This design was run with a modified .lib file in place of the original IHP SG13G2 PDK's. Gate delays, capacitances and power were changed (see the excerpt below), so these are not the results of the original IHP SG13G2. The PDK's .lef, .gds and wire RC files are unchanged.

===== config.mk =====
export PLATFORM = ihp-sg13g2
export DESIGN_NAME = temp_table_writer
export DESIGN_NICKNAME = d
export VERILOG_FILES = /design/src/rtl/temp_table_writer.sv
export SDC_FILE = /design/constraint.sdc
export NUM_CORES = 1
export LEC_CHECK = 0
export ABC_AREA = 1
export BUFFER_PORTS_ARGS = -buffer_cell sg13g2_buf_2
export CAP_MARGIN = 5
export CORE_ASPECT_RATIO = 0.5
export CORE_MARGIN = 17
export CORE_UTILIZATION = 60
export CTS_CLUSTER_DIAMETER = 30
export CTS_CLUSTER_SIZE = 6
export DETAILED_ROUTE_END_ITERATION = 10
export LIB_FILES = /design/modified/sg13g2_stdcell_typ_1p20V_25C.lib
export PLACE_DENSITY_LB_ADDON = 0.2
export SLEW_MARGIN = 20
export SYNTH_ARGS = -nofsm -noshare
export SYNTH_HDL_FRONTEND = slang
export SYNTH_SLANG_ARGS = --single-unit

===== constraint.sdc =====
create_clock -name clk -period 2.7 [get_ports clk]
set_input_delay 0.405 -clock clk [delete_from_list [all_inputs] [get_ports clk]]
set_output_delay 0.405 -clock clk [all_outputs]
set_load 0.005 [all_outputs]

===== src/rtl/temp_table_writer.sv =====
// temp_table_writer: builds the Celsius->Fahrenheit and Fahrenheit->Celsius
// conversion tables one entry at a time and writes them to the table RAMs.
// Each entry is computed with a shift-add multiply and a restoring divider.
// Optional build macro TEMP_TABLE_CHECKSUM_EN adds a 16-bit running sum of
// all accepted write data on the checksum output.
module temp_table_writer #(
  parameter int unsigned SIZE  = 8,
  parameter int unsigned C_MAX = 100,
  parameter int unsigned DIV_W = 11
) (
  input  logic            clk,
  input  logic            rst,
  input  logic            start,
  input  logic            wr_ready,
  output logic            wr_en,
  output logic            wr_sel,
  output logic [SIZE-1:0] wr_addr,
  output logic [SIZE-1:0] wr_data,
  output logic            busy,
  output logic            done
`ifdef TEMP_TABLE_CHECKSUM_EN
  ,
  output logic [15:0]     checksum
`endif
);

  localparam int unsigned F_MAX = (C_MAX * 9) / 5;
  localparam int unsigned CNT_W = $clog2(DIV_W + 1);
  localparam int unsigned REM_W = DIV_W - 1;

  typedef enum logic [2:0] {
    S_IDLE,
    S_LOAD,
    S_DIV,
    S_WRITE,
    S_NEXT,
    S_DONE
  } state_t;

  state_t             state;
  logic [SIZE-1:0]    idx;
  logic [CNT_W-1:0]   cnt;
  logic [REM_W-1:0]   rem;
  logic [DIV_W-1:0]   quo;

  logic [DIV_W-1:0]   num_c;
  logic [DIV_W-1:0]   divisor_c;
  logic [DIV_W-1:0]   trial_c;
  logic [REM_W-1:0]   rem_nxt_c;
  logic [DIV_W-1:0]   quo_nxt_c;
  logic [SIZE-1:0]    data_c;

  // Numerator for the current entry: idx*9+2 (C->F) or idx*5+4 (F->C)
  always_comb begin
    num_c = '0;
    if (!wr_sel) begin
      num_c = (DIV_W'(idx) << 3) + DIV_W'(idx) + DIV_W'(2);
    end else begin
      num_c = (DIV_W'(idx) << 2) + DIV_W'(idx) + DIV_W'(4);
    end
  end

  // One restoring shift-subtract step; quotient bits shift in from the right
  always_comb begin
    divisor_c = wr_sel ? DIV_W'(9) : DIV_W'(5);
    trial_c   = {rem, quo[DIV_W-1]};
    rem_nxt_c = REM_W'(trial_c);
    quo_nxt_c = {quo[DIV_W-2:0], 1'b0};
    if (trial_c >= divisor_c) begin
      rem_nxt_c = REM_W'(trial_c - divisor_c);
      quo_nxt_c = {quo[DIV_W-2:0], 1'b1};
    end
  end

  // Table value from the final quotient; C->F entries carry the +32 offset
  always_comb begin
    data_c = wr_sel ? SIZE'(quo_nxt_c) : SIZE'(quo_nxt_c + DIV_W'(32));
  end

  // Sequencer: load numerator, divide, write with handshake, advance index
  always_ff @(posedge clk) begin
    if (!rst) begin
      state    <= S_IDLE;
      idx      <= '0;
      cnt      <= '0;
      rem      <= '0;
      quo      <= '0;
      wr_en    <= 1'b0;
      wr_sel   <= 1'b0;
      wr_addr  <= '0;
      wr_data  <= '0;
      busy     <= 1'b0;
      done     <= 1'b0;
`ifdef TEMP_TABLE_CHECKSUM_EN
      checksum <= '0;
`endif
    end else begin
      case (state)
        S_IDLE: begin
          if (start) begin
            state    <= S_LOAD;
            idx      <= '0;
            wr_sel   <= 1'b0;
            busy     <= 1'b1;
            done     <= 1'b0;
`ifdef TEMP_TABLE_CHECKSUM_EN
            checksum <= '0;
`endif
          end
        end
        S_LOAD: begin
          quo   <= num_c;
          rem   <= '0;
          cnt   <= '0;
          state <= S_DIV;
        end
        S_DIV: begin
          quo <= quo_nxt_c;
          rem <= rem_nxt_c;
          cnt <= cnt + CNT_W'(1);
          if (cnt == CNT_W'(DIV_W - 1)) begin
            state   <= S_WRITE;
            wr_en   <= 1'b1;
            wr_addr <= idx;
            wr_data <= data_c;
          end
        end
        S_WRITE: begin
          if (wr_ready) begin
            wr_en    <= 1'b0;
            state    <= S_NEXT;
`ifdef TEMP_TABLE_CHECKSUM_EN
            checksum <= checksum + 16'(wr_data);
`endif
          end
        end
        S_NEXT: begin
          if (!wr_sel) begin
            state <= S_LOAD;
            if (idx == SIZE'(C_MAX)) begin
              wr_sel <= 1'b1;
              idx    <= '0;
            end else begin
              idx <= idx + SIZE'(1);
            end
          end else if (idx == SIZE'(F_MAX)) begin
            state <= S_DONE;
            busy  <= 1'b0;
            done  <= 1'b1;
          end else begin
            idx   <= idx + SIZE'(1);
            state <= S_LOAD;
          end
        end
        S_DONE: begin
          state <= S_IDLE;
        end
        default: begin
          state <= S_IDLE;
        end
      endcase
    end
  end

endmodule


===== ihp-sg13g2_excerpts/config.mk =====
# Excerpt of ihp-sg13g2/config.mk
# The design's config.mk overrides what is set with ?=.
export DONT_USE_CELLS += \
sg13g2_lgcp_1 \
sg13g2_sighold \
sg13g2_slgcp_1 \
sg13g2_dfrbp_2
export MIN_ROUTING_LAYER    ?= Metal2
export MAX_ROUTING_LAYER    ?= Metal5

===== ihp-sg13g2_excerpts/tech.lef =====
# Excerpt of ihp-sg13g2/lef/sg13g2_tech.lef
LAYER Metal2
  TYPE ROUTING ;
  DIRECTION VERTICAL ;
  PITCH 0.48 ;
  WIDTH 0.20 ;
END Metal2
LAYER Metal3
  TYPE ROUTING ;
  DIRECTION HORIZONTAL ;
  PITCH 0.42 ;
  WIDTH 0.20 ;
END Metal3
LAYER Metal4
  TYPE ROUTING ;
  DIRECTION VERTICAL ;
  PITCH 0.48 ;
  WIDTH 0.20 ;
END Metal4
LAYER Metal5
  TYPE ROUTING ;
  DIRECTION HORIZONTAL ;
  PITCH 0.42 ;
  WIDTH 0.20 ;
END Metal5
# Excerpt of ihp-sg13g2/lef/sg13g2_stdcell.lef
SITE CoreSite
  CLASS CORE ;
  SIZE 0.48 BY 3.78 ;
END CoreSite

===== ihp-sg13g2_excerpts/setRC.tcl =====
# Excerpt of ihp-sg13g2/setRC.tcl
# Resistance in kohm and capacitance in pF, per um of wire. Final timing uses extracted values instead.
set_layer_rc -layer Metal2 -resistance 2.53519E-03 -capacitance 1.69121E-04
set_layer_rc -layer Metal3 -resistance 1.54329E-03 -capacitance 1.82832E-04
set_layer_rc -layer Metal4 -resistance 6.31424E-04 -capacitance 1.66454E-04
set_layer_rc -layer Metal5 -resistance 6.84051E-04 -capacitance 8.57431E-05
set_wire_rc -signal -resistance 2.07259E-03 -capacitance 1.73072E-04
set_wire_rc -clock -resistance 2.48603E-03 -capacitance 1.44812E-04

===== ihp-sg13g2_excerpts/modified/cells.lib =====
/* Modified .lib (not the original IHP SG13G2 values) */
/* An excerpt, not the whole library; the values are the modified ones that the flow read. Cells:
   for some kinds of gate, the type with the most instances after synthesis. Some cells of the worst
   setup path after synthesis are included. Some of that path's arcs have their delay table, with
   only the index points near the path's slews and loads. Of an arc's conditions, only those that
   set its delay on the path are kept. Further tables are examples, with their first few index
   points only. Everything else is left out. */
/* /design/modified/sg13g2_stdcell_typ_1p20V_25C.lib (modified) */
library (sg13g2_stdcell_typ_1p20V_25C) {
  delay_model : table_lookup;
  capacitive_load_unit (1,pf);
  leakage_power_unit : "1pW";
  time_unit : "1ns";
  voltage_unit : "1V";
  nom_voltage : 1.2;
  power_lut_template (POWER_7x7ds1) {
    variable_1 : input_transition_time;
    variable_2 : total_output_net_capacitance;
  }
  lu_table_template (TIMING_DELAY_7x7ds1) {
    variable_1 : input_net_transition;
    variable_2 : total_output_net_capacitance;
  }
  power_lut_template (passive_POWER_7x1ds1) {
    variable_1 : input_transition_time;
  }
  cell (sg13g2_a21oi_1) {
    area : 9.072;
    cell_leakage_power : 84.713;
    pin (Y) {
      direction : "output";
      function : "!((A1*A2)+B1)";
      timing () {
        related_pin : "A1";
        timing_sense : negative_unate;
        timing_type : combinational;
        cell_fall (TIMING_DELAY_7x7ds1) {
          index_1 ("0.0186, 0.0966");
          index_2 ("0.001, 0.0234");
          values ( \
            "0.0572564, 0.194702", \
            "0.0995173, 0.255616" \
          );
        }
      }
      internal_power () {
        related_pin : "B1";
        rise_power (POWER_7x7ds1) {
          index_1 ("0.0186, 0.0966");
          index_2 ("0.001, 0.0234");
          values ( \
            "0.00156539, 0.00187772", \
            "0.0015239, 0.00170401" \
          );
        }
      }
    }
    pin (A1) {
      direction : "input";
      capacitance : 0.00298378;
    }
    pin (A2) {
      direction : "input";
      capacitance : 0.003019;
    }
    pin (B1) {
      direction : "input";
      capacitance : 0.00284951;
    }
  }
  cell (sg13g2_and2_1) {
    area : 9.072;
    cell_leakage_power : 63.3006;
    pin (X) {
      direction : "output";
      function : "(A*B)";
      timing () {
        related_pin : "A";
        timing_sense : positive_unate;
        timing_type : combinational;
        cell_rise (TIMING_DELAY_7x7ds1) {
          index_1 ("0.0186, 0.0966, 0.174");
          index_2 ("0.001, 0.0234");
          values ( \
            "0.117347, 0.239095", \
            "0.174322, 0.297794", \
            "0.211711, 0.336645" \
          );
        }
      }
    }
    pin (A) {
      direction : "input";
      capacitance : 0.00239001;
    }
    pin (B) {
      direction : "input";
      capacitance : 0.00238395;
    }
  }
  cell (sg13g2_buf_1) {
    area : 7.2576;
    cell_leakage_power : 70.6029;
    pin (X) {
      direction : "output";
      function : "A";
    }
    pin (A) {
      direction : "input";
      capacitance : 0.00190125;
    }
  }
  cell (sg13g2_buf_8) {
    area : 23.5872;
    pin (X) {
      direction : "output";
      function : "A";
      timing () {
        related_pin : "A";
        timing_sense : positive_unate;
        timing_type : combinational;
        cell_rise (TIMING_DELAY_7x7ds1) {
          index_1 ("0.0186, 0.0966, 0.174");
          index_2 ("0.001, 0.1872");
          values ( \
            "0.104478, 0.24069", \
            "0.175179, 0.31359", \
            "0.221176, 0.363259" \
          );
        }
      }
    }
    pin (A) {
      direction : "input";
      capacitance : 0.00719526;
    }
  }
  cell (sg13g2_dfrbpq_1) {
    area : 48.9888;
    cell_leakage_power : 377.782;
    pin (Q) {
      direction : "output";
      function : "IQ";
      timing () {
        related_pin : "CLK";
        timing_sense : non_unate;
        timing_type : rising_edge;
        cell_rise (TIMING_DELAY_7x7ds1) {
          index_1 ("0.0186, 0.0966");
          index_2 ("0.001, 0.0234, 0.039");
          values ( \
            "0.26573, 0.376645, 0.450282", \
            "0.329601, 0.441493, 0.515328" \
          );
        }
      }
    }
    pin (CLK) {
      direction : "input";
      capacitance : 0.00235423;
      internal_power () {
        rise_power (passive_POWER_7x1ds1) {
          index_1 ("0.0186, 0.0966");
          values ( \
            "0.00718042, 0.00692933" \
          );
        }
      }
    }
    pin (D) {
      direction : "input";
      capacitance : 0.00120668;
    }
    pin (RESET_B) {
      direction : "input";
      capacitance : 0.00432366;
    }
    ff (IQ,IQN) {
      clear : "RESET_B'";
      clocked_on : "CLK";
      next_state : "D";
    }
  }
  cell (sg13g2_inv_1) {
    area : 5.4432;
    cell_leakage_power : 30.2415;
    pin (Y) {
      direction : "output";
      function : "!(A)";
    }
    pin (A) {
      direction : "input";
      capacitance : 0.0029248;
    }
  }
  cell (sg13g2_inv_2) {
    area : 7.2576;
    pin (Y) {
      direction : "output";
      function : "!(A)";
      timing () {
        related_pin : "A";
        timing_sense : negative_unate;
        timing_type : combinational;
        cell_fall (TIMING_DELAY_7x7ds1) {
          index_1 ("0.0186, 0.0966, 0.174, 0.3294");
          index_2 ("0.001, 0.0468, 0.078");
          values ( \
            "0.0179949, 0.0745336, 0.110402", \
            "0.0355868, 0.121939, 0.161242", \
            "0.0446807, 0.157238, 0.203436", \
            "0.0560901, 0.209951, 0.269374" \
          );
        }
      }
    }
    pin (A) {
      direction : "input";
      capacitance : 0.00578838;
    }
  }
  cell (sg13g2_nand2_1) {
    area : 7.2576;
    cell_leakage_power : 64.184;
    pin (Y) {
      direction : "output";
      function : "!(A*B)";
    }
    pin (A) {
      direction : "input";
      capacitance : 0.00204901;
    }
    pin (B) {
      direction : "input";
      capacitance : 0.00211447;
    }
  }
  cell (sg13g2_nand2b_2) {
    area : 14.5152;
    pin (Y) {
      direction : "output";
      function : "!(!A_N*B)";
      timing () {
        related_pin : "B";
        timing_sense : negative_unate;
        timing_type : combinational;
        cell_fall (TIMING_DELAY_7x7ds1) {
          index_1 ("0.0966, 0.174, 0.3294");
          index_2 ("0.001, 0.0468, 0.078");
          values ( \
            "0.0810758, 0.284528, 0.397211", \
            "0.100606, 0.344446, 0.463991", \
            "0.127112, 0.438712, 0.578197" \
          );
        }
      }
    }
    pin (A_N) {
      direction : "input";
      capacitance : 0.00156177;
    }
    pin (B) {
      direction : "input";
      capacitance : 0.00398712;
    }
  }
  cell (sg13g2_nor2_1) {
    area : 7.2576;
    cell_leakage_power : 51.4126;
    pin (Y) {
      direction : "output";
      function : "!(A+B)";
    }
    pin (A) {
      direction : "input";
      capacitance : 0.00240214;
    }
    pin (B) {
      direction : "input";
      capacitance : 0.00230606;
    }
  }
  cell (sg13g2_nor2_2) {
    area : 10.8864;
    pin (Y) {
      direction : "output";
      function : "!(A+B)";
      timing () {
        related_pin : "B";
        timing_sense : negative_unate;
        timing_type : combinational;
        cell_fall (TIMING_DELAY_7x7ds1) {
          index_1 ("0.0186, 0.0966");
          index_2 ("0.001, 0.0234");
          values ( \
            "0.0341798, 0.082366", \
            "0.0668356, 0.150596" \
          );
        }
      }
    }
    pin (A) {
      direction : "input";
      capacitance : 0.00458462;
    }
    pin (B) {
      direction : "input";
      capacitance : 0.00442741;
    }
  }
  cell (sg13g2_o21ai_1) {
    area : 9.072;
    cell_leakage_power : 103.845;
    pin (Y) {
      direction : "output";
      function : "!((A1+A2)*B1)";
      timing () {
        related_pin : "A2";
        timing_sense : negative_unate;
        timing_type : combinational;
        cell_rise (TIMING_DELAY_7x7ds1) {
          index_1 ("0.0186, 0.0966, 0.174");
          index_2 ("0.001, 0.0234, 0.039");
          values ( \
            "0.0760289, 0.281273, 0.420857", \
            "0.114267, 0.32759, 0.467631", \
            "0.141105, 0.372834, 0.513444" \
          );
        }
      }
      internal_power () {
        related_pin : "B1";
        rise_power (POWER_7x7ds1) {
          index_1 ("0.0186, 0.0966");
          index_2 ("0.001, 0.0234");
          values ( \
            "0.00122556, 0.00159721", \
            "0.00111457, 0.0014264" \
          );
        }
      }
    }
    pin (A1) {
      direction : "input";
      capacitance : 0.00276467;
    }
    pin (A2) {
      direction : "input";
      capacitance : 0.00273929;
    }
    pin (B1) {
      direction : "input";
      capacitance : 0.0026319;
    }
  }
  cell (sg13g2_or2_1) {
    area : 9.072;
    cell_leakage_power : 80.4265;
    pin (X) {
      direction : "output";
      function : "(A+B)";
      timing () {
        related_pin : "A";
        timing_sense : positive_unate;
        timing_type : combinational;
        cell_rise (TIMING_DELAY_7x7ds1) {
          index_1 ("0.0186, 0.0966");
          index_2 ("0.001, 0.0234");
          values ( \
            "0.0800407, 0.173724", \
            "0.132813, 0.22724" \
          );
        }
      }
    }
    pin (A) {
      direction : "input";
      capacitance : 0.00222187;
    }
    pin (B) {
      direction : "input";
      capacitance : 0.00206741;
    }
  }
  cell (sg13g2_tiehi) {
    area : 7.2576;
    cell_leakage_power : 42.3883;
    pin (L_HI) {
      direction : "output";
      function : "1";
    }
  }
  cell (sg13g2_xnor2_1) {
    area : 14.5152;
    cell_leakage_power : 91.5405;
    pin (Y) {
      direction : "output";
      function : "!(A^B)";
      timing () {
        related_pin : "B";
        timing_sense : positive_unate;
        timing_type : combinational;
        when : "A";
        cell_rise (TIMING_DELAY_7x7ds1) {
          index_1 ("0.0186, 0.0966");
          index_2 ("0.001, 0.0234, 0.039");
          values ( \
            "0.0687526, 0.136245, 0.179481", \
            "0.101334, 0.170349, 0.213987" \
          );
        }
      }
    }
    pin (A) {
      direction : "input";
      capacitance : 0.00517205;
    }
    pin (B) {
      direction : "input";
      capacitance : 0.00468125;
    }
  }
}

Results with the modified .lib:
### Word level (Yosys, flattened, before mapping)

Index checks and enable logic that the tools add are counted.

| word-level totals | value |
|---|---|
| flip-flop bits (word level) | 56 |
| bits in latches | 0 |
| RAM bits | 0 |
| bits in read-only memories | 0 |
| bits of input ports | 4 |
| output and inout bits | 20 |
| word-level logic and storage cells | 76 |
| memories kept | 0 |

| cells by class | value |
|---|---|
| $add $sub $neg | 8 |
| $mul | 0 |
| divide/modulo/power cells | 0 |
| order comparisons | 1 |
| equal/unequal tests | 13 |
| shift-type cells | 0 |
| muxes and demuxes | 33 |
| bitwise gates (word level) | 0 |
| reductions and logical operators | 10 |

Operators by type and width:

| cell | count |
|---|---|
| 8-bit two-way mux | 5 |
| 11-bit one-hot mux with 2 select lines | 1 |
| 10-bit one-hot mux with 2 select lines | 1 |
| 8-bit one-hot mux with 2 select lines | 1 |
| 3-bit two-way mux | 5 |
| 3-bit one-hot mux with 5 select lines | 1 |
| 10-bit by 8-bit adder with 11-bit output | 1 |
| 11-bit by 2-bit adder with 11-bit output (second input constant) | 1 |
| 11-bit by 3-bit adder with 11-bit output (second input constant) | 1 |
| 11-bit by 8-bit adder with 11-bit output | 1 |
| 11-bit by 4-bit >= comparator with 1-bit output | 1 |
| 1-bit two-way mux | 11 |
| 11-bit two-way mux | 1 |
| 10-bit two-way mux | 1 |
| 2-bit != test (second input constant) | 5 |
| 10-bit by 4-bit subtractor with 10-bit output | 1 |
| 3-bit AND reduction | 3 |
| 8-bit by 1-bit adder with 8-bit output (second input constant) | 1 |
| 8-bit by 6-bit adder with 8-bit output (second input constant) | 1 |
| 8-bit by 7-bit equality test with 1-bit output (second input constant) | 1 |
| 8-bit equality test (second input constant) | 1 |
| 1-bit one-hot mux with 2 select lines | 4 |
| 4-bit one-hot mux with 2 select lines | 1 |
| 3-bit by 2-bit equality test with 1-bit output (second input constant) | 2 |
| 10 further kinds | 13 |

### Logic depth before layout (Yosys ltp)

| logic depth | value |
|---|---|
| depth in word-level cells | 5 |
| gate-level depth with buffers | 15 |
| mapped depth without buffers | 14 |

### Worst setup path before layout

No wires, ideal clock.

| timing path | value |
|---|---|
| path kind | reg-to-reg |
| start | reg wr_sel |
| end | reg quo[0] |
| library setup time | 0.243 ns |
| arrival time | 2.074 ns |
| required time | 2.457 ns |
| setup slack | 0.383 ns |
| stages on the path, launching flop included | 16 |
| buffers on the path | 1 |
| period minus slack after synthesis | 2.317 ns |
| path through | dfrbpq_1 -> buf_8 -> xnor2_1 -> nor2_2 -> nand2_2 -> nand2_2 -> nor2_2 -> nand2b_2 -> nor2_2 -> nand2b_2 -> nor2_2 -> nand2_2 -> nand2_2 -> inv_2 -> o21ai_1 -> a21oi_1 |

| between the ends | value |
|---|---|
| word-level cells in the longest chain between the ends | 4 |
| elaborated cells on any way between the ends | 5 |
| those cells by class | 1 x order compare; 4 x mux |

Ends and longest elaborated chain:

| item | line | text |
|---|---|---|
| start: declaration | 16 | `output logic wr_sel,` |
| start signal: assignment | 89 | `wr_sel <= 1'b0;` |
| start signal: assignment | 103 | `wr_sel <= 1'b0;` |
| start signal: assignment | 141 | `wr_sel <= 1'b1;` |
| 4-bit two-way mux | 65 | `divisor_c = wr_sel ? DIV_W'(9) : DIV_W'(5);` |
| 11-bit by 4-bit >= comparator with 1-bit output | 69 | `if (trial_c >= divisor_c) begin` |
| 1-bit two-way mux | 69 |  |
| 11-bit one-hot mux with 2 select lines (*) | 98 | `case (state)` |
| end signal: assignment | 112 | `quo <= num_c;` |
| end signal: assignment | 118 | `quo <= quo_nxt_c;` |
| end: declaration | 44 | `logic [DIV_W-1:0] quo;` |

Mark *: on every way between the ends. The rest lies on a longest branch, timed or not.
A chain may end at the register's enable or synchronous reset.

### Worst setup path after layout

| timing path | value |
|---|---|
| start | reg wr_sel |
| end | reg rem[3] |

| between the ends | value |
|---|---|
| word-level cells in the longest chain between the ends | 4 |
| elaborated cells on any way between the ends | 5 |
| those cells by class | 1 x add/sub; 1 x order compare; 3 x mux |

Ends and longest elaborated chain:

| item | line | text |
|---|---|---|
| 4-bit two-way mux (*) | 65 |  |
| 10-bit by 4-bit subtractor with 10-bit output or 11-bit by 4-bit >= comparator with 1-bit output (tied branches) | 70, 69 |  |
| 10-bit two-way mux (*) | 69 |  |
| 10-bit one-hot mux with 2 select lines (*) | 98 |  |
| end signal: assignment | 119 | `rem <= rem_nxt_c;` |
| end: declaration | 43 | `logic [REM_W-1:0] rem;` |

Marks and branches as above.

### Use of the excerpt's cells after synthesis

Instances and area:

| library cell | count | total area (um^2) |
|---|---|---|
| o21ai_1 | 71 | 644.1 |
| nand2_1 | 67 | 486.3 |
| a21oi_1 | 60 | 544.3 |
| dfrbpq_1 | 56 | 2743.4 |
| inv_1 | 46 | 250.4 |
| nor2_1 | 27 | 196.0 |
| buf_1 | 16 | 116.1 |
| xnor2_1 | 14 | 203.2 |
| nor2_2 | 5 | 54.4 |
| buf_8 | 4 | 94.3 |
| nand2b_2 | 3 | 43.5 |
| and2_1 | 2 | 18.1 |
| inv_2 | 2 | 14.5 |
| or2_1 | 1 | 9.1 |
| tiehi | 1 | 7.3 |
| types not in the excerpt (14) | 72 | 791.0 |
| total | 447 | 6216.1 |

### Cell delays on the worst setup path before layout

No wires, ideal clock.

| launch | value |
|---|---|
| path kind | reg-to-reg |
| clock arrival at the launching flip-flop | 0.0000 ns |

Arc by arc:

| library cell | timing arc | edge in and out | input slew (ns) | fanout | load (pF) | arc delay (ns) | output arrival (ns) |
|---|---|---|---|---|---|---|---|
| dfrbpq_1 | CLK -> Q | rise -> rise | 0.0000 | 2 | 0.0123 | 0.3064 | 0.3064 |
| buf_8 | A -> X | rise -> rise | 0.1030 | 7 | 0.0214 | 0.1942 | 0.5006 |
| xnor2_1 | B -> Y | rise -> rise | 0.0525 | 2 | 0.0069 | 0.1010 | 0.6016 |
| nor2_2 | B -> Y | rise -> fall | 0.0959 | 3 | 0.0094 | 0.0977 | 0.6993 |
| nand2_2 | A -> Y | fall -> rise | 0.0708 | 1 | 0.0040 | 0.0640 | 0.7633 |
| nand2_2 | A -> Y | rise -> fall | 0.0563 | 3 | 0.0093 | 0.0966 | 0.8599 |
| nor2_2 | B -> Y | fall -> rise | 0.0815 | 2 | 0.0069 | 0.1184 | 0.9783 |
| nand2b_2 | B -> Y | rise -> fall | 0.0991 | 3 | 0.0117 | 0.1294 | 1.1077 |
| nor2_2 | B -> Y | fall -> rise | 0.1006 | 2 | 0.0088 | 0.1396 | 1.2473 |
| nand2b_2 | B -> Y | rise -> fall | 0.1166 | 2 | 0.0090 | 0.1233 | 1.3706 |
| nor2_2 | B -> Y | fall -> rise | 0.0931 | 2 | 0.0088 | 0.1367 | 1.5073 |
| nand2_2 | A -> Y | rise -> fall | 0.1150 | 6 | 0.0214 | 0.1802 | 1.6875 |
| nand2_2 | A -> Y | fall -> rise | 0.1470 | 5 | 0.0172 | 0.1378 | 1.8253 |
| inv_2 | A -> Y | rise -> fall | 0.1122 | 3 | 0.0072 | 0.0498 | 1.8750 |
| o21ai_1 | A2 -> Y | fall -> rise | 0.0341 | 1 | 0.0030 | 0.1017 | 1.9767 |
| a21oi_1 | A1 -> Y | rise -> fall | 0.0900 | 1 | 0.0012 | 0.0974 | 2.0742 |

| end of the path | value |
|---|---|
| arrival time | 2.0742 ns |
| required time | 2.4572 ns |
| setup slack | 0.3830 ns |

Results with the modified .lib:
==> impl_metrics.env <==
export IMPL_final_area_mm2=0.00716
export IMPL_dieArea_mm2=0.0189
export IMPL_setup_viol=0
export IMPL_grt_overflow=0
export IMPL_yosysSeqAreaShare=0.441
export IMPL_nets=560
export IMPL_ant_nets=0
export IMPL_post_drt_via_cell_ratio=5.53
export IMPL_end_kind="flip-flop"
export IMPL_grt_pass1_wl_um=17200
export IMPL_drv_fanout=0
export IMPL_io_buffers=23
export IMPL_reg2reg_from="wr_sel$_SDFFE_PN0P_"
export IMPL_critical_path_slowest_cell="dfrbpq_2"
export IMPL_yosys_warnings=1
export IMPL_syn_inst=447
export IMPL_timing_fmax_mhz=389
export IMPL_outcome="completed"
export IMPL_finalWorstSetupSlack_ns=0.127
export IMPL_cap_violations=0
export IMPL_cp_arrival_ns=2.67
export IMPL_ys_ff_latch=56
export IMPL_track_usage=0.0793
export IMPL_endpoint="rem[3]$_SDFFE_PN0P_"
export IMPL_multi_input_area_mm2=0.00297
export IMPL_power_switching_w=0.000462
export IMPL_vias=3062
export IMPL_insertion_delay_ns=0.35
export IMPL_r2r_end="rem[3]$_SDFFE_PN0P_"
export IMPL_die_width_um=178
export IMPL_n_tap_cell=0
export IMPL_clockPowerShare=0.233
export IMPL_grt_max_degree=9
export IMPL_r2r_cells=13
export IMPL_critical_path_class="flip-flop to flip-flop"
export IMPL_clkSlewWorstSetupHoldPaths_ns=0.06
export IMPL_rsz0062_at_grt="true"
export IMPL_worstMarginPinSlew_ns=0.404
export IMPL_placed_area_mm2=0.00681
export IMPL_root_buffer="buf_8"
export IMPL_tns_ns=0
export IMPL_path_cells="xnor2_1 -> nor2_2 -> nand2_2 -> nand2_2 -> nor2_2 -> nand2b_2 -> nor2_2 -> nand2b_2 -> nor2_2 -> nand2_2 -> buf_1 -> a21o_1 -> a21oi_1"
export IMPL_syn_to_final_growth_pct=15.2
export IMPL_antenna_found_initial=0
export IMPL_place_ws_ns=0.0708
export IMPL_drt_total_wl_um=10900
export IMPL_hpwl_um=8270
export IMPL_clk_path_buf_depth=2
export IMPL_min_period_over_period=0.953
export IMPL_wl_metal2_um=5500
export IMPL_rrSetupSlack_ns=0.13
export IMPL_fin_crit_ns=2.57
export IMPL_cp_start_kind="flip-flop"
export IMPL_grt_pass1_vias=2994
export IMPL_hold_class="input port to flip-flop"
export IMPL_cp_top_family="simple AND/OR/NAND/NOR gates"
export IMPL_ctsHtreeMaxLevel=3
export IMPL_numClockSinks=56
export IMPL_chipHeight_um=106
export IMPL_fin_worst_skew_ns=0.00639
export IMPL_metal4_length_um=468
export IMPL_wl_metal3_um=4840
export IMPL_finalNonFillerCells=554
export IMPL_firstDrtPassIters=4
export IMPL_place_gp_congestion=0.484
export IMPL_leakagePower_nw=136
export IMPL_cts_buffers=9
export IMPL_powerDensity_mw_per_mm2=216
export IMPL_drt_initial_drc_count=144
export IMPL_ir_worst_vdd_mv=3.75
export IMPL_nFillCells=505
export IMPL_critical_path_required_ns=2.80
export IMPL_syn_avg_cell_area_um2=13.9
export IMPL_start_util=0.637
export IMPL_switching_share=0.299
export IMPL_cpPeakStageDelay_ns=0.38
export IMPL_seqPwrFrac=0.540
export IMPL_startpoint="wr_sel$_SDFFE_PN0P_"
export IMPL_cp_max_fo=6
export IMPL_ios=24
export IMPL_synth_area_mm2=0.00622
export IMPL_power_internal_w=0.00109
export IMPL_cpMostUsedCell="nor2_2"
export IMPL_fp_row_count=18
export IMPL_core_area_mm2=0.00977
export IMPL_cp_num_cells=13
export IMPL_power_frac_comb=0.227
export IMPL_drc=0
export IMPL_final_util=0.733
export IMPL_cts_tree="built"
export IMPL_diodes=0
export IMPL_seqCellArea_mm2=0.00276
export IMPL_crit_buf_inv=1
export IMPL_synth_cell_types=29
export IMPL_maxSlewViolCount=0
export IMPL_maxSlewHeadroom=0.839
export IMPL_hold_viol_final=0
export IMPL_routedWlPerCell_um=19.7
export IMPL_place_inst=534
export IMPL_layout_drive_gt1_share=0.117
[final cells by class]
class	instances	share of cell area
repair buffers	68	0.0773
tie cells	56	0.0568
multi-input cells	317	0.414
inverters	48	0.0370
clock buffers	9	0.0296
flip-flops and latches	56	0.385
[cell usage after synthesis, drive strengths merged]
| master | count | area share |
|---|---|---|
| buf | 25 | 0.041 |
| nand4 | 2 | 0.0035 |
| nand2b | 8 | 0.014 |
| nand2 | 73 | 0.089 |
| nor2b | 6 | 0.0088 |
| a21o | 6 | 0.012 |
| inv | 48 | 0.043 |
| or2 | 1 | 0.0015 |
| xnor2 | 14 | 0.033 |
| and2 | 2 | 0.0029 |
| nor3 | 8 | 0.013 |
| a221oi | 1 | 0.0023 |
| a21oi | 60 | 0.088 |
| nand3b | 1 | 0.0020 |
| nor4 | 1 | 0.0035 |
| nor2 | 32 | 0.040 |
| xor2 | 13 | 0.030 |
| nand3 | 17 | 0.025 |
| tiehi | 1 | 0.0012 |
| o21ai | 71 | 0.10 |
| dfrbpq | 56 | 0.44 |
| a22oi | 1 | 0.0017 |
[sequential cells by signal (all words and copies together), names as in the netlist]
register  cells
quo          11
rem          10
idx           8
wr_addr       8
wr_data       8
cnt           4
state         3
busy          1
done          1
wr_en         1
wr_sel        1
[worst register-to-register path, stage by stage, from the launching register on]
cell and delay [ns]:
dfrbpq_2 0.38, xnor2_1 0.13, nor2_2 0.12, nand2_2 0.07, nand2_2 0.11, nor2_2 0.14
nand2b_2 0.15, nor2_2 0.19, nand2b_2 0.13, nor2_2 0.19, nand2_2 0.23, buf_1 0.21
a21o_1 0.17, a21oi_1 0.11
[routing by layer]
metal | up-vias | share of wire | track usage
Metal1 | 1667 | - | -
Metal2 | 1317 | 0.50 | 0.186
Metal3 | 73 | 0.44 | 0.136
Metal4 | 5 | 0.043 | 0.00124
Metal5 | - | 0.0084 | 0
[cells by family after synthesis]
group / count (synthesis) / share of synthesized area
other: 1 / 0.00117
buffers and inverters: 73 / 0.0838
and+or+nand+nor: 151 / 0.203
xor gates and xnor gates: 27 / 0.0630
DFF: 56 / 0.441
AOI/OAI and AO/OA: 139 / 0.208
[worst min-delay path by stage]
| stage | from | to | slack, ns | cells after the start |
|---|---|---|---|---|
| after detailed placement | wr_data[2]$_SDFFE_PN0P_ | wr_data[2]$_SDFFE_PN0P_ | 0.48 | 2 |
| after global placement | wr_data[2]$_SDFFE_PN0P_ | wr_data[2]$_SDFFE_PN0P_ | 0.46 | 2 |
| after floorplan | quo[0]$_SDFFE_PN0P_ | wr_data[1]$_SDFFE_PN0P_ | 0.45 | 2 |
| after global routing | wr_ready | state[0]$_SDFFE_PN0P_ | 0.42 | 3 |
| final | wr_ready | state[0]$_SDFFE_PN0P_ | 0.42 | 3 |
| after CTS | wr_ready | state[0]$_SDFFE_PN0P_ | 0.40 | 3 |
[layout by cell type, fill, tap and decap left out]
cell type,Yosys,final
xor2_1,13,13
xnor2_1,14,14
a21oi_2,0,2
dfrbpq_1,56,48
nor4_2,1,1
inv_1,46,46
nor2b_2,0,1
nand2b_1,5,5
a21o_1,6,6
nor3_1,7,7
nor2b_1,6,5
or2_1,1,1
a221oi_1,1,1
nand3b_1,1,1
tiehi,1,56
nand2_2,6,7
inv_2,2,2
and2_1,2,2
o21ai_1,71,71
nor3_2,1,1
buf_8,4,10
nor2_2,5,6
nor2_1,27,26
dfrbpq_2,0,8
buf_1,16,43
nand4_1,2,2
nand2b_2,3,3
a22oi_1,1,1
nand2_1,67,66
buf_2,5,24
a21oi_1,60,58
nand3_1,17,17
[power by group through the flow]
stage | clock network, W | registers, W | logic (W)
6_report | 0.000361 | 0.000837 | 0.000352
5_1_grt | 0.000404 | 0.000844 | 0.000404
4_1_cts | 0.000377 | 0.000833 | 0.000342
3_5_place_dp | 0 | 0.000846 | 0.000340
3_3_place_gp | 0 | 0.000845 | 0.000337
2_1_floorplan | 0 | 0.000830 | 0.000243
[stage by stage]
stage	total power [W]	hold WS, ns
floorplan	0.00107	0.449
global placement	0.00118	0.457
detailed placement	0.00119	0.483
CTS	0.00155	0.397
global route	0.00165	0.419
finish	0.00155	0.423
[what timing repair did]
action	CTS	global route
gates resized for setup	0	16
endpoints found under the hold margin	0	0
setup buffers	0	11
hold buffers	0	0
setup endpoints to repair	0	20
No activity file was read; power rests on OpenSTA's default activity.
